[src/rtl/mem_rr_arbiter_if.sv]
// Signal bundle between mem_rr_arbiter, its clients and the shared memory port.
// The master view belongs to the arbiter; the slave view belongs to clients and memory.
interface mem_rr_arbiter_if #(
  parameter int unsigned M_WIDTH    = 8,
  parameter int unsigned CLIENT_CNT = 4
);
  logic [CLIENT_CNT-1:0]         client_requests;
  logic [CLIENT_CNT*M_WIDTH-1:0] client_addrs_packed;
  logic [CLIENT_CNT-1:0]         client_wes;
  logic [2*CLIENT_CNT-1:0]       client_data_widths_packed;
  logic [CLIENT_CNT*M_WIDTH-1:0] client_data_outs_packed;
  logic [CLIENT_CNT*M_WIDTH-1:0] client_data_ins_packed;
  logic [CLIENT_CNT-1:0]         client_readies;
  logic [M_WIDTH-1:0]            mem_data_in;
  logic                          mem_ready;
  logic                          mem_request;
  logic                          mem_we_out;
  logic [M_WIDTH-1:0]            mem_addr;
  logic [M_WIDTH-1:0]            mem_data_out;
  logic [1:0]                    mem_data_width;
  logic [CLIENT_CNT-1:0]         grant;
  logic                          busy;

  modport master (
    input  client_requests,
    input  client_addrs_packed,
    input  client_wes,
    input  client_data_widths_packed,
    input  client_data_outs_packed,
    output client_data_ins_packed,
    output client_readies,
    input  mem_data_in,
    input  mem_ready,
    output mem_request,
    output mem_we_out,
    output mem_addr,
    output mem_data_out,
    output mem_data_width,
    output grant,
    output busy
  );

  modport slave (
    output client_requests,
    output client_addrs_packed,
    output client_wes,
    output client_data_widths_packed,
    output client_data_outs_packed,
    input  client_data_ins_packed,
    input  client_readies,
    output mem_data_in,
    output mem_ready,
    input  mem_request,
    input  mem_we_out,
    input  mem_addr,
    input  mem_data_out,
    input  mem_data_width,
    input  grant,
    input  busy
  );
endinterface

[src/rtl/mem_rr_arbiter.sv]
// Round-robin arbiter sharing one memory port among CLIENT_CNT clients, with a
// per-holder burst limit and a one-cycle request gap between transactions.
module mem_rr_arbiter #(
  parameter int unsigned M_WIDTH    = 8,
  parameter int unsigned CLIENT_CNT = 4,
  parameter int unsigned MAX_BURST  = 4
) (
  input logic              clk,
  input logic              rst,
  mem_rr_arbiter_if.master bus
);
  localparam int unsigned IdxW = $clog2(CLIENT_CNT);
  localparam int unsigned CntW = $clog2(MAX_BURST + 1);
  localparam logic [CntW-1:0] BurstMax = CntW'(MAX_BURST);

  typedef enum logic [1:0] {StIdle, StReq, StGap} state_e;

  state_e          state_q;
  logic [IdxW-1:0] holder_q;
  logic [IdxW-1:0] last_q;
  logic [CntW-1:0] burst_cnt_q;

  logic [CLIENT_CNT-1:0] holder_oh;
  logic [CLIENT_CNT-1:0] others;
  logic [IdxW-1:0]       pick_idle;
  logic [IdxW-1:0]       pick_gap;
  logic [31:0]           h;

  // First requester after base (wrapping); base itself is the final candidate.
  function automatic logic [IdxW-1:0] rr_pick(input logic [CLIENT_CNT-1:0] reqs,
                                              input logic [IdxW-1:0]       base);
    logic [IdxW-1:0] pick;
    logic            found;
    int unsigned     idx;
    pick  = base;
    found = 1'b0;
    for (int unsigned k = 1; k <= CLIENT_CNT; k++) begin
      idx = (32'(base) + k) % CLIENT_CNT;
      if (!found && reqs[idx]) begin
        pick  = IdxW'(idx);
        found = 1'b1;
      end
    end
    return pick;
  endfunction

  always_comb begin
    holder_oh           = '0;
    holder_oh[holder_q] = 1'b1;
  end

  assign others    = bus.client_requests & ~holder_oh;
  assign pick_idle = rr_pick(bus.client_requests, last_q);
  assign pick_gap  = rr_pick(bus.client_requests, holder_q);
  assign h         = 32'(holder_q);

  always_ff @(posedge clk) begin
    if (!rst) begin
      state_q     <= StIdle;
      holder_q    <= '0;
      last_q      <= IdxW'(CLIENT_CNT - 1);
      burst_cnt_q <= '0;
    end else begin
      unique case (state_q)
        StIdle: begin
          if (|bus.client_requests) begin
            holder_q    <= pick_idle;
            last_q      <= pick_idle;
            burst_cnt_q <= '0;
            state_q     <= StReq;
          end
        end
        StReq: begin
          // A holder dropping its request here does not abort; only mem_ready ends REQ.
          if (bus.mem_ready) begin
            if (burst_cnt_q != BurstMax) burst_cnt_q <= burst_cnt_q + 1'b1;
            state_q <= StGap;
          end
        end
        StGap: begin
          if (bus.client_requests[holder_q] && (burst_cnt_q < BurstMax || !(|others))) begin
            state_q <= StReq;
          end else if (|bus.client_requests) begin
            holder_q    <= pick_gap;
            last_q      <= pick_gap;
            burst_cnt_q <= '0;
            state_q     <= StReq;
          end else begin
            state_q <= StIdle;
          end
        end
        default: state_q <= StIdle;
      endcase
    end
  end

  // Outputs decode from registered state; reset gates everything to zero at once.
  always_comb begin
    bus.grant                  = '0;
    bus.busy                   = 1'b0;
    bus.mem_request            = 1'b0;
    bus.mem_we_out             = 1'b0;
    bus.mem_addr               = '0;
    bus.mem_data_out           = '0;
    bus.mem_data_width         = '0;
    bus.client_readies         = '0;
    bus.client_data_ins_packed = '0;
    if (rst && state_q != StIdle) begin
      bus.grant          = holder_oh;
      bus.busy           = 1'b1;
      bus.mem_we_out     = bus.client_wes[holder_q];
      bus.mem_addr       = bus.client_addrs_packed[h*M_WIDTH +: M_WIDTH];
      bus.mem_data_out   = bus.client_data_outs_packed[h*M_WIDTH +: M_WIDTH];
      bus.mem_data_width = bus.client_data_widths_packed[h*2 +: 2];
      if (state_q == StReq) begin
        bus.mem_request                                 = 1'b1;
        bus.client_readies                              = holder_oh & {CLIENT_CNT{bus.mem_ready}};
        bus.client_data_ins_packed[h*M_WIDTH +: M_WIDTH] = bus.mem_data_in;
      end
    end
  end
endmodule

[src/flat_wrapper.sv]
// flat-port wrapper written by rule: the top's interface ports become plain ports
module mem_rr_arbiter_flat 
#(
  parameter int unsigned M_WIDTH    = 8,
  parameter int unsigned CLIENT_CNT = 4,
  parameter int unsigned MAX_BURST  = 4
)
  (clk, rst, bus_client_requests, bus_client_addrs_packed, bus_client_wes, bus_client_data_widths_packed, bus_client_data_outs_packed, bus_client_data_ins_packed, bus_client_readies, bus_mem_data_in, bus_mem_ready, bus_mem_request, bus_mem_we_out, bus_mem_addr, bus_mem_data_out, bus_mem_data_width, bus_grant, bus_busy);
  mem_rr_arbiter_if #(.M_WIDTH(M_WIDTH), .CLIENT_CNT(CLIENT_CNT)) bus_i ();
  input logic clk;
  input logic rst;
  input wire logic [$bits(bus_i.client_requests)-1:0] bus_client_requests;
  input wire logic [$bits(bus_i.client_addrs_packed)-1:0] bus_client_addrs_packed;
  input wire logic [$bits(bus_i.client_wes)-1:0] bus_client_wes;
  input wire logic [$bits(bus_i.client_data_widths_packed)-1:0] bus_client_data_widths_packed;
  input wire logic [$bits(bus_i.client_data_outs_packed)-1:0] bus_client_data_outs_packed;
  output wire logic [$bits(bus_i.client_data_ins_packed)-1:0] bus_client_data_ins_packed;
  output wire logic [$bits(bus_i.client_readies)-1:0] bus_client_readies;
  input wire logic [$bits(bus_i.mem_data_in)-1:0] bus_mem_data_in;
  input wire logic [$bits(bus_i.mem_ready)-1:0] bus_mem_ready;
  output wire logic [$bits(bus_i.mem_request)-1:0] bus_mem_request;
  output wire logic [$bits(bus_i.mem_we_out)-1:0] bus_mem_we_out;
  output wire logic [$bits(bus_i.mem_addr)-1:0] bus_mem_addr;
  output wire logic [$bits(bus_i.mem_data_out)-1:0] bus_mem_data_out;
  output wire logic [$bits(bus_i.mem_data_width)-1:0] bus_mem_data_width;
  output wire logic [$bits(bus_i.grant)-1:0] bus_grant;
  output wire logic [$bits(bus_i.busy)-1:0] bus_busy;
  assign bus_i.client_requests = bus_client_requests;
  assign bus_i.client_addrs_packed = bus_client_addrs_packed;
  assign bus_i.client_wes = bus_client_wes;
  assign bus_i.client_data_widths_packed = bus_client_data_widths_packed;
  assign bus_i.client_data_outs_packed = bus_client_data_outs_packed;
  assign bus_client_data_ins_packed = bus_i.client_data_ins_packed;
  assign bus_client_readies = bus_i.client_readies;
  assign bus_i.mem_data_in = bus_mem_data_in;
  assign bus_i.mem_ready = bus_mem_ready;
  assign bus_mem_request = bus_i.mem_request;
  assign bus_mem_we_out = bus_i.mem_we_out;
  assign bus_mem_addr = bus_i.mem_addr;
  assign bus_mem_data_out = bus_i.mem_data_out;
  assign bus_mem_data_width = bus_i.mem_data_width;
  assign bus_grant = bus_i.grant;
  assign bus_busy = bus_i.busy;
  mem_rr_arbiter #(.M_WIDTH(M_WIDTH), .CLIENT_CNT(CLIENT_CNT), .MAX_BURST(MAX_BURST)) u_core (.clk(clk), .rst(rst), .bus(bus_i));
endmodule
[config.mk]
export PLATFORM = asap7
export DESIGN_NAME = mem_rr_arbiter_flat
export DESIGN_NICKNAME = d
export VERILOG_FILES = /design/src/rtl/mem_rr_arbiter_if.sv /design/src/rtl/mem_rr_arbiter.sv /design/src/flat_wrapper.sv
export SDC_FILE = /design/constraint.sdc
export NUM_CORES = 1
export LEC_CHECK = 0
export BUFFER_PORTS_ARGS = -buffer_cell BUFx4_ASAP7_75t_R
export CAP_MARGIN = 20
export CORE_MARGIN = 1
export CORE_UTILIZATION = 44
export CORNER = BC
export CTS_CLUSTER_SIZE = 30
export DETAILED_ROUTE_END_ITERATION = 6
export PLACE_DENSITY_LB_ADDON = 0.2
export SYNTH_ARGS = -nofsm -noshare
export SYNTH_HDL_FRONTEND = slang
export SYNTH_SLANG_ARGS = --single-unit
export TNS_END_PERCENT = 100
[constraint.sdc]
# times in ps, capacitances in fF
create_clock -name clk -period 249 [get_ports clk]
set_clock_uncertainty 10 [all_clocks]
set_input_delay 12.45 -clock clk [delete_from_list [all_inputs] [get_ports clk]]
set_output_delay 12.45 -clock clk [all_outputs]
set_load 2 [all_outputs]
==> impl_metrics.yaml, run 1 <==
routing:
  ant_nets: 0
  drt_iter0_markers: 75
  avgViaCountPerCell: 6.642
  drc_errors: 0
  vias: 3175
  wl_um: 916
  avgRoutedWirePerCell_um: 1.916
  firstDrtPassIters: 5
synth:
  ys_ff_latch: 9
  ys_types: 24
  syn_inst: 280
  syn_avg_cell_area_um2: 0.09779
  synth-seq-area-share_pct: 9.585
  syn-num-nets: 371
  ys_warn_count: 1
  syn_area_um2: 27.38
global_route:
  grt_max_degree: 40
  grt_remaining_overflow: 0
  grt.busiest_layer: "M2"
  use_m4_pct: 3.555
  globalRoutem2Util_pct: 25.23
  grt_first_pass_wirelength_um: 1443
  grt_pass1_vias: 2932
  grt.m3_usage_pct: 20.04
  grt_util_all_layers_pct: 11.16
power:
  leakagePower_nw: 33.50
  pwr-share-seq_pct: 17.8
  p_per_area_nw_per_um2: 9166
  power.switching_uw: 145.0
  p_sw_share_pct: 36.13
  peakVddDrop_uv: 2024
  combinationalPowerShare_pct: 72.0
  clkPwrFrac_pct: 10.1
  p_int_uw: 256.3
critical_path:
  rrSetupSlack_ps: 27
  crit_chain: "BUFx6f > AND2x2 > AO21x1 > OR2x2 > OA211x2 > BUFx4"
  r2r-start: "u_core.holder_q[0]$_SDFFE_PN0P_"
  r2r_end: "u_core.last_q[0]$_SDFFE_PN1P_"
  cpLargestDelayFamily: "flip-flops"
  endpoint_kind: "output port"
  crit_end: "bus_mem_addr[0]"
  cp_max_fo: 36
  r2r.worst_path.cells: 7
  crit_cells: 6
  cp.buffers_inverters: 2
  cp-startpoint: "u_core.holder_q[0]$_SDFFE_PN0P_"
  cp_data_required_time_ps: 227
  critPathKind: "register to output port"
  cpPeakStageDelay_ps: 55
  crit_arrival_ps: 223
  cp_slowest_cell: "DFFHQNx2"
  startpoint_type: "register"
cts:
  cts_setup_buffers: 0
  clockBufferDepth: 2
  cts_root_buffer: "BUFx2"
  path_clk_slew_ps: 14
  h-tree-depth: 1
  cts_made_buffers: 3
  cts_tree: "done"
  cts_num_sinks: 9
  clock_latency_ps: 29
timing:
  rsz0062_at_grt: "false"
  finalHoldViolations: 0
  clock.fmax_ghz: 4.078
  finalSetupTns_ps: 0
  drv_slew: 0
  post-route-period-util_pct: 98.49
  setup_viol_count_final: 0
  slew_headroom_pct: 83.02
  period_needed_ps: 245.2
  worstMarginPinSlew_ps: 54.34
  timing.hold.ws_ps: 6.575
finish:
  fill_cells: 357
  drive_above_1_share_pct: 66.59
  layout.nets: 514
  diodes: 0
  ff_latch_area_um2: 2.639
  syn2layout_area_growth_pct: 59.91
  multi_input_area_um2: 22.12
floorplanning:
  rows: 28
  io_pins: 152
  initial_core_util_pct: 46.26
  die_w_um: 9.888
  fp.coreArea_um2: 59.19
  die_h_um: 9.888
  dieArea_um2: 97.77
outcome:
  status: "completed"
job:
  drv_cap: 0
min_path:
  hold_class: "primary input to register"
placed_design:
  io_buffers: 151
  place.gp.congestion: 0.5630
  dpl.hpwl_um: 763.1
-- cell type report --
cell class                      count  area share, %
Timing Repair Buffer              162          37.56
Tap cell                           56          3.730
Clock buffer                        4         0.6660
Inverter                           15          1.499
Multi-Input combinational cell    232          50.52
Sequential cell                     9          6.027
-- worst min-delay path by stage --
stage | cells after the start | to | from | slack, ps
after floorplan | 1 | u_core.state_q[1]$_SDFFE_PN0P_ | bus_mem_ready | 6
after global placement | 2 | u_core.last_q[0]$_SDFFE_PN1P_ | rst | 20
after detailed placement | 2 | u_core.last_q[0]$_SDFFE_PN1P_ | rst | 20
after CTS | 3 | u_core.holder_q[1]$_SDFFE_PN0P_ | rst | 6
after global routing | 3 | u_core.holder_q[1]$_SDFFE_PN0P_ | rst | 6
final | 3 | u_core.holder_q[1]$_SDFFE_PN0P_ | rst | 7
-- cells in the mapped netlist --
cell | instances | area [um^2]
AND3x1 | 35 | 3.062
OA21x2 | 11 | 1.123
OR4x1 | 2 | 0.2041
AOI21x1 | 4 | 0.4666
BUFx2 | 20 | 1.458
NOR2x1 | 3 | 0.2624
OR3x1 | 6 | 0.5249
OAI21x1 | 2 | 0.2333
BUFx3 | 1 | 0.08748
BUFx6f | 3 | 0.4374
AND2x2 | 56 | 4.899
AOI211x1 | 1 | 0.1750
DFFHQNx1 | 9 | 2.624
NAND3x2 | 1 | 0.2916
OR4x2 | 1 | 0.1166
AND4x1 | 4 | 0.4082
OR2x2 | 21 | 1.837
AO32x1 | 5 | 0.5832
OA211x2 | 23 | 2.683
AO221x1 | 3 | 0.4374
OR2x6 | 1 | 0.1750
AO21x1 | 43 | 3.762
NAND2x1 | 10 | 0.8748
INVx1 | 15 | 0.6561
-- tightest hold or removal path: stages --
cell and delay [ps]:
BUFx2 10, BUFx4 21, OA21x2 13
-- registers in the layout, summed over array words and instances, names as in the netlist --
signal / flops
u_core.state_q: 2
u_core.last_q: 2
u_core.burst_cnt_q: 3
u_core.holder_q: 2
-- layout by cell type (no fill, tap or decap) --
cell type    n
AND2x2      56
OA211x2     23
NAND2x1     10
DFFHQNx2     1
AND3x1      35
AND4x1       4
NOR2x1       3
OA21x2      11
BUFx2        7
OR4x1        2
OR4x2        1
AOI21x1      4
OR3x1        6
OAI21x1      2
AO21x1      43
AO221x1      3
AO32x1       5
BUFx4      151
NAND3x2      1
OR2x6        1
INVx1       15
BUFx3        6
DFFHQNx1     8
AOI211x1     1
OR2x2       21
BUFx6f       2
-- logic make-up (layout without fill, tap and decap cells) --
logic type	after synthesis	count (layout)	synth area share [%]
AOI/OAI and AO/OA	92	92	34.56
DFF	9	9	9.585
buffers and inverters	39	181	9.638
and+or+nand+nor	140	140	46.22
-- layer usage --
| metal | vias to the layer above | wire length, um |
|---|---|---|
| M1 | 1271 | - |
| M2 | 1566 | 330 |
| M3 | 261 | 401 |
| M4 | 77 | 107 |
| M5 | 0 | 77 |
| M6 | 0 | 0 |
| M7 | - | 0 |
-- through the flow --
stage               total power [mW]  area (um^2)  cells  util, %  setup slack [ps]
finish                        0.4013        43.78    478    73.97             3.752
global route                  0.4148        43.78    478    73.97             5.423
CTS                           0.4005        43.71    478    73.84             3.937
detailed placement            0.3589        43.14    471    72.88             25.22
global placement              0.3564        43.14    471    72.88             29.60
floorplan                     0.2692        27.38    280        -             48.75
-- power by group through the flow --
stage	Combinational, mW	Sequential, mW	Clock [mW]
2_1_floorplan	0.200	0.0692	0
3_3_place_gp	0.284	0.0725	0
3_5_place_dp	0.286	0.0727	0
4_1_cts	0.288	0.0713	0.0414
5_1_grt	0.300	0.0719	0.0430
6_report	0.289	0.0715	0.0407
-- timing repair --
item | 4_1_cts | 5_1_grt
hold buffers | 3 | 0
hold endpoints to repair | 5 | 0
endpoints found under the setup margin | 14 | 22
resized for setup | 3 | 5
pin swaps | 0 | 0
(Power assumes the default switching activity.)
==> run 2, diff against run 1 <==
Settings changed: GPL_TIMING_DRIVEN from default to 0, PLACE_DENSITY from default to 0.86, PLACE_DENSITY_LB_ADDON 0.2 to default.
==> run 2 against run 1 <==
Compared with the run above:
- utilization increased by 1.7 points
- setup slack improved by 2.2 ps
- non-clock buffer count increased by 12
- final area increased by 2.3%
- final cell count increased by 2.5%
- wire length increased by 2.9%
- sequential share of layout area decreased by 0.13 points
==> impl_metrics.yaml, run 2 (synthesized netlist as in run 1, its figures left out) <==
outcome:
  status: "completed"
power:
  p_per_area_nw_per_um2: 9203
  leakagePower_nw: 34.44
  peakVddDrop_uv: 2089
  total_power_uw: 412.1
critical_path:
  critPathKind: "register to output port"
  path_common_cell: "BUFx6f"
  startpoint_type: "register"
  endpoint_kind: "output port"
  cpLargestDelayFamily: "buffers and inverters"
  crit_chain: "BUFx6f > BUFx3 > BUFx6f > BUFx4f > AND2x2 > AO21x1 > OA211x2 > BUFx4"
  crit_arrival_ps: 221
  cp_slowest_cell: "DFFHQNx1"
  cp_data_required_time_ps: 227
  cp_max_fo: 10
  cpPeakStageDelay_ps: 38
  cp.buffers_inverters: 5
placed_design:
  place_area_um2: 44.02
  place.gp.congestion: 0.5799
  dpl.hpwl_um: 797.2
  io_buffers: 147
floorplanning:
  fp.coreArea_um2: 59.19
  die_h_um: 9.888
  io_pins: 152
  rows: 28
  dieArea_um2: 97.77
  die_w_um: 9.888
  initial_core_util_pct: 46.26
finish:
  final_cell_mix: "147 x BUFx4, 56 x AND2x2, 43 x AO21x1, 34 x AND3x1"
  drive_above_1_share_pct: 67.97
  largest_register_ffs: 3
  syn2layout_area_growth_pct: 63.53
  final_common_cell: "BUFx4"
  fill_cells: 377
  post-route-cell-area_um2: 44.78
  layout.nets: 526
  max_flop_register: "u_core.burst_cnt_q"
  diodes: 0
cts:
  cts_root_buffer: "BUFx2"
  cts_made_buffers: 3
  clock_latency_ps: 29
  cts_num_sinks: 9
  path_clk_slew_ps: 13
  h-tree-depth: 1
  clockBufferDepth: 2
  cts_tree: "done"
global_route:
  grt_first_pass_wirelength_um: 1457
  grt_remaining_overflow: 0
  grt_util_all_layers_pct: 11.37
  grt_pass1_vias: 3037
  grt_max_degree: 11
routing:
  wl_um: 943
  avgViaCountPerCell: 6.637
  drc_errors: 0
  avgRoutedWirePerCell_um: 1.924
  drt_iter0_markers: 95
  ant_nets: 0
  firstDrtPassIters: 4
  vias: 3252
min_path:
  hold_class: "primary input to register"
timing:
  setup_viol_count_final: 0
  worstMarginPinSlew_ps: 52.04
  period_needed_ps: 243.0
  timing.hold.ws_ps: 6.651
  clock.fmax_ghz: 4.115
  finalHoldViolations: 0
  post-route-period-util_pct: 97.60
  drv_slew: 0
  slew_headroom_pct: 83.74
  finalSetupTns_ps: 0
job:
  drv_cap: 0
[run 2: cell types whose count changed in the layout (fill, tap and decap cells not counted), sizes merged]
| cell | delta |
|---|---|
| BUF | +12 |
[run 2: per-layer routing]
layer | track usage, % | up-vias | routed length (um)
M2 | 25.86 | 1587 | 350
M4 | 3.555 | 99 | 102
M6 | 0 | 0 | 0
M7 | 0 | - | 0
M3 | 20.33 | 271 | 399
M1 | - | 1295 | -
M5 | 6.158 | 0 | 91
[run 2: timing repair]
item                       CTS  global route
setup buffers                0             0
hold buffers                 3             0
pin swaps                    0             0
hold endpoints to repair     5             0
setup endpoints to repair   46            36
gates resized for setup      5             7
[run 2: worst reg2reg max path, delay by kind of cell (launching register included)]
family | cells | stage delay [ps]
simple gates | 3 | 62
buf+inv | 2 | 38
flops | 1 | 39
compound gates | 2 | 49
[run 2: per-stage QoR]
| step | util [%] | worst slack (ps) | instances |
|---|---|---|---|
| finish | 75.64 | 5.978 | 490 |
| floorplan | - | 48.75 | 280 |
| CTS | 75.34 | 2.334 | 490 |
| global route | 75.64 | -0.4352 | 490 |
| global placement | 74.36 | 25.34 | 483 |
| detailed placement | 74.36 | 24.18 | 483 |
[run 2: area by class of cell]
cell class | instances | area (um^2) | share of cell area [%]
tap | 56 | 1.633 | 3.647
multi-input combinational | 232 | 22.13 | 49.43
clock buffer | 4 | 0.2916 | 0.6513
buffer | 24 | 2.187 | 4.884
sequential | 9 | 2.639 | 5.894
inverter | 15 | 0.6707 | 1.498
timing repair buffer | 150 | 15.22 | 34.00
[run 2: path summary, 6_finish.rpt]
| check | start | to | cells after the start | slack (ps) |
|---|---|---|---|---|
| max | u_core.holder_q[0]$_SDFFE_PN0P_ | bus_mem_addr[5] | 8 | 6 |
| min | rst | u_core.burst_cnt_q[1]$_SDFFE_PN0P_ | 3 | 7 |
| max reg2reg | u_core.holder_q[0]$_SDFFE_PN0P_ | u_core.last_q[0]$_SDFFE_PN1P_ | 7 | 43 |
| min reg2reg | u_core.last_q[0]$_SDFFE_PN1P_ | u_core.last_q[0]$_SDFFE_PN1P_ | 2 | 48 |
[run 2: power by group]
group | internal, mW | switching [mW]
combinational | 0.180 | 0.123
sequential | 0.0622 | 0.00653
clock | 0.0212 | 0.0190
total | 0.263 | 0.149
==> run 3, diff against run 2 <==
Settings changed: MAX_ROUTING_LAYER from default to M5.
==> run 3 against run 2 <==
Compared with the run above:
- highest routed layer unchanged
- power shrank 0.18%
- utilization is essentially flat
- non-clock buffer count stayed put
- via count down 1.2%
- final cell count unchanged
- global-route usage grew 3.4 points
- sequential share of layout area is essentially flat
- clock power about the same
==> impl_metrics.yaml, run 3 (synthesized netlist as in run 1, its figures left out) <==
routing:
  m4_length_um: 97
  avgRoutedWirePerCell_um: 1.924
  ant_nets: 0
  avgViaCountPerCell: 6.557
  firstDrtPassIters: 4
  vias: 3213
  wl_um: 943
  wirelength_m2_um: 359
  m3RoutedLength_um: 386
  drt_iter0_markers: 99
  drc_errors: 0
finish:
  layout.nets: 526
  largest_register_ffs: 3
  fill_cells: 376
  drive_above_1_share_pct: 67.97
  diodes: 0
  final_common_cell: "BUFx4"
  syn2layout_area_growth_pct: 63.42
  final_cells: 490
  final_cell_mix: "147 x BUFx4, 56 x AND2x2, 43 x AO21x1, 34 x AND3x1"
  max_flop_register: "u_core.burst_cnt_q"
cts:
  h-tree-depth: 1
  clock_latency_ps: 29
  cts_setup_buffers: 0
  cts_tree: "done"
  cts_made_buffers: 3
  cts_num_sinks: 9
  clockBufferDepth: 2
  path_clk_slew_ps: 13
  cts_root_buffer: "BUFx2"
power:
  p_per_area_nw_per_um2: 9193
  power.switching_uw: 148.5
  clkPwrFrac_pct: 9.8
  p_int_uw: 262.9
  leakagePower_nw: 34.37
  pwr-share-seq_pct: 16.7
  total_power_uw: 411.4
  p_sw_share_pct: 36.09
  combinationalPowerShare_pct: 73.5
  peakVddDrop_uv: 2090
min_path:
  hold_class: "primary input to register"
critical_path:
  cp.buffers_inverters: 5
  cp_slowest_cell: "DFFHQNx1"
  crit_chain: "BUFx6f > BUFx4f > BUFx4f > BUFx4f > AND2x2 > AO21x1 > OA211x2 > BUFx4"
  cpPeakStageDelay_ps: 38
  crit_arrival_ps: 221
  startpoint_type: "register"
  cpLargestDelayFamily: "buffers and inverters"
  cp_max_fo: 10
  path_common_cell: "BUFx4f"
  endpoint_kind: "output port"
  cp_data_required_time_ps: 227
  critPathKind: "register to output port"
timing:
  setup_viol_count_final: 0
  clock.fmax_ghz: 4.110
  worstMarginPinSlew_ps: 51.92
  finalSetupTns_ps: 0
  post-route-period-util_pct: 97.73
  fin_ws_ps: 5.663
  finalHoldViolations: 0
  period_needed_ps: 243.3
  slew_headroom_pct: 83.77
  drv_slew: 0
  timing.hold.ws_ps: 6.633
floorplanning:
  die_h_um: 9.888
  io_pins: 152
  dieArea_um2: 97.77
  fp.coreArea_um2: 59.19
  rows: 28
  initial_core_util_pct: 46.26
  die_w_um: 9.888
global_route:
  grt_first_pass_wirelength_um: 1464
  grt_pass1_vias: 3007
  grt_max_degree: 11
  grt_remaining_overflow: 0
  grt_util_all_layers_pct: 14.79
placed_design:
  place_inst: 483
  place.gp.congestion: 0.6128
  dpl.hpwl_um: 797.2
  io_buffers: 147
  pre_cts_ws_ps: 24.11
job:
  drv_cap: 0
outcome:
  status: "completed"
==> run 3: path summary, 6_finish.rpt <==
path	from	endpoint	slack, ps	depth (start not counted)
hold reg to reg	u_core.last_q[0]$_SDFFE_PN1P_	u_core.last_q[0]$_SDFFE_PN1P_	48	2
setup / recovery	u_core.holder_q[0]$_SDFFE_PN0P_	bus_mem_addr[5]	6	8
setup reg to reg	u_core.holder_q[0]$_SDFFE_PN0P_	u_core.last_q[0]$_SDFFE_PN1P_	46	7
hold / removal	rst	u_core.holder_q[1]$_SDFFE_PN0P_	7	3
==> run 3: power by group through the flow <==
stage | Combinational, mW | Sequential, mW | Clock [mW]
after CTS | 0.300 | 0.0685 | 0.0404
after floorplan | 0.200 | 0.0692 | 0
after global routing | 0.313 | 0.0692 | 0.0421
after detailed placement | 0.297 | 0.0699 | 0
final | 0.302 | 0.0687 | 0.0402
after global placement | 0.295 | 0.0699 | 0
==> run 3: area by class of cell <==
class                   instances  area, um^2  share of cell area (%)
plain buffers                  24       2.158                   4.822
clock buffers                   4      0.2916                  0.6517
inverters                      15      0.6707                   1.499
multi-input cells             232       22.13                   49.46
flip-flops and latches          9       2.639                   5.898
well taps                      56       1.633                   3.649
repair buffers                150       15.22                   34.02
==> run 3: worst reg2reg max path, stage by stage, from the launching register on <==
cell and delay [ps]:
DFFHQNx1 39, BUFx6f 17, BUFx4f 19, NAND2x1 9, OA211x2 27, OA211x2 22
OR4x2 37, NAND3x2 15
==> run 3: timing repair <==
| action | CTS | global route |
|---|---|---|
| endpoints found under the hold margin | 5 | 0 |
| setup endpoints to repair | 46 | 34 |
| resized for setup | 5 | 6 |
| pin swaps | 0 | 0 |
| hold buffers | 3 | 0 |
==> run 3: metal layers <==
metal | share of wire, % | vias up | track usage, %
M7 | 0 | - | -
M1 | - | 1295 | -
M3 | 41 | 276 | 19.98
M2 | 38 | 1542 | 25.90
M4 | 10 | 100 | 3.390
M6 | 0 | 0 | -
M5 | 11 | 0 | 6.718
==> run 3: per-stage QoR <==
step / area (um^2) / utilization, %
2_1_floorplan: 27.38 / -
3_3_place_gp: 44.02 / 74.36
3_5_place_dp: 44.02 / 74.36
4_1_cts: 44.60 / 75.34
5_1_grt: 44.75 / 75.59
6_report: 44.75 / 75.59
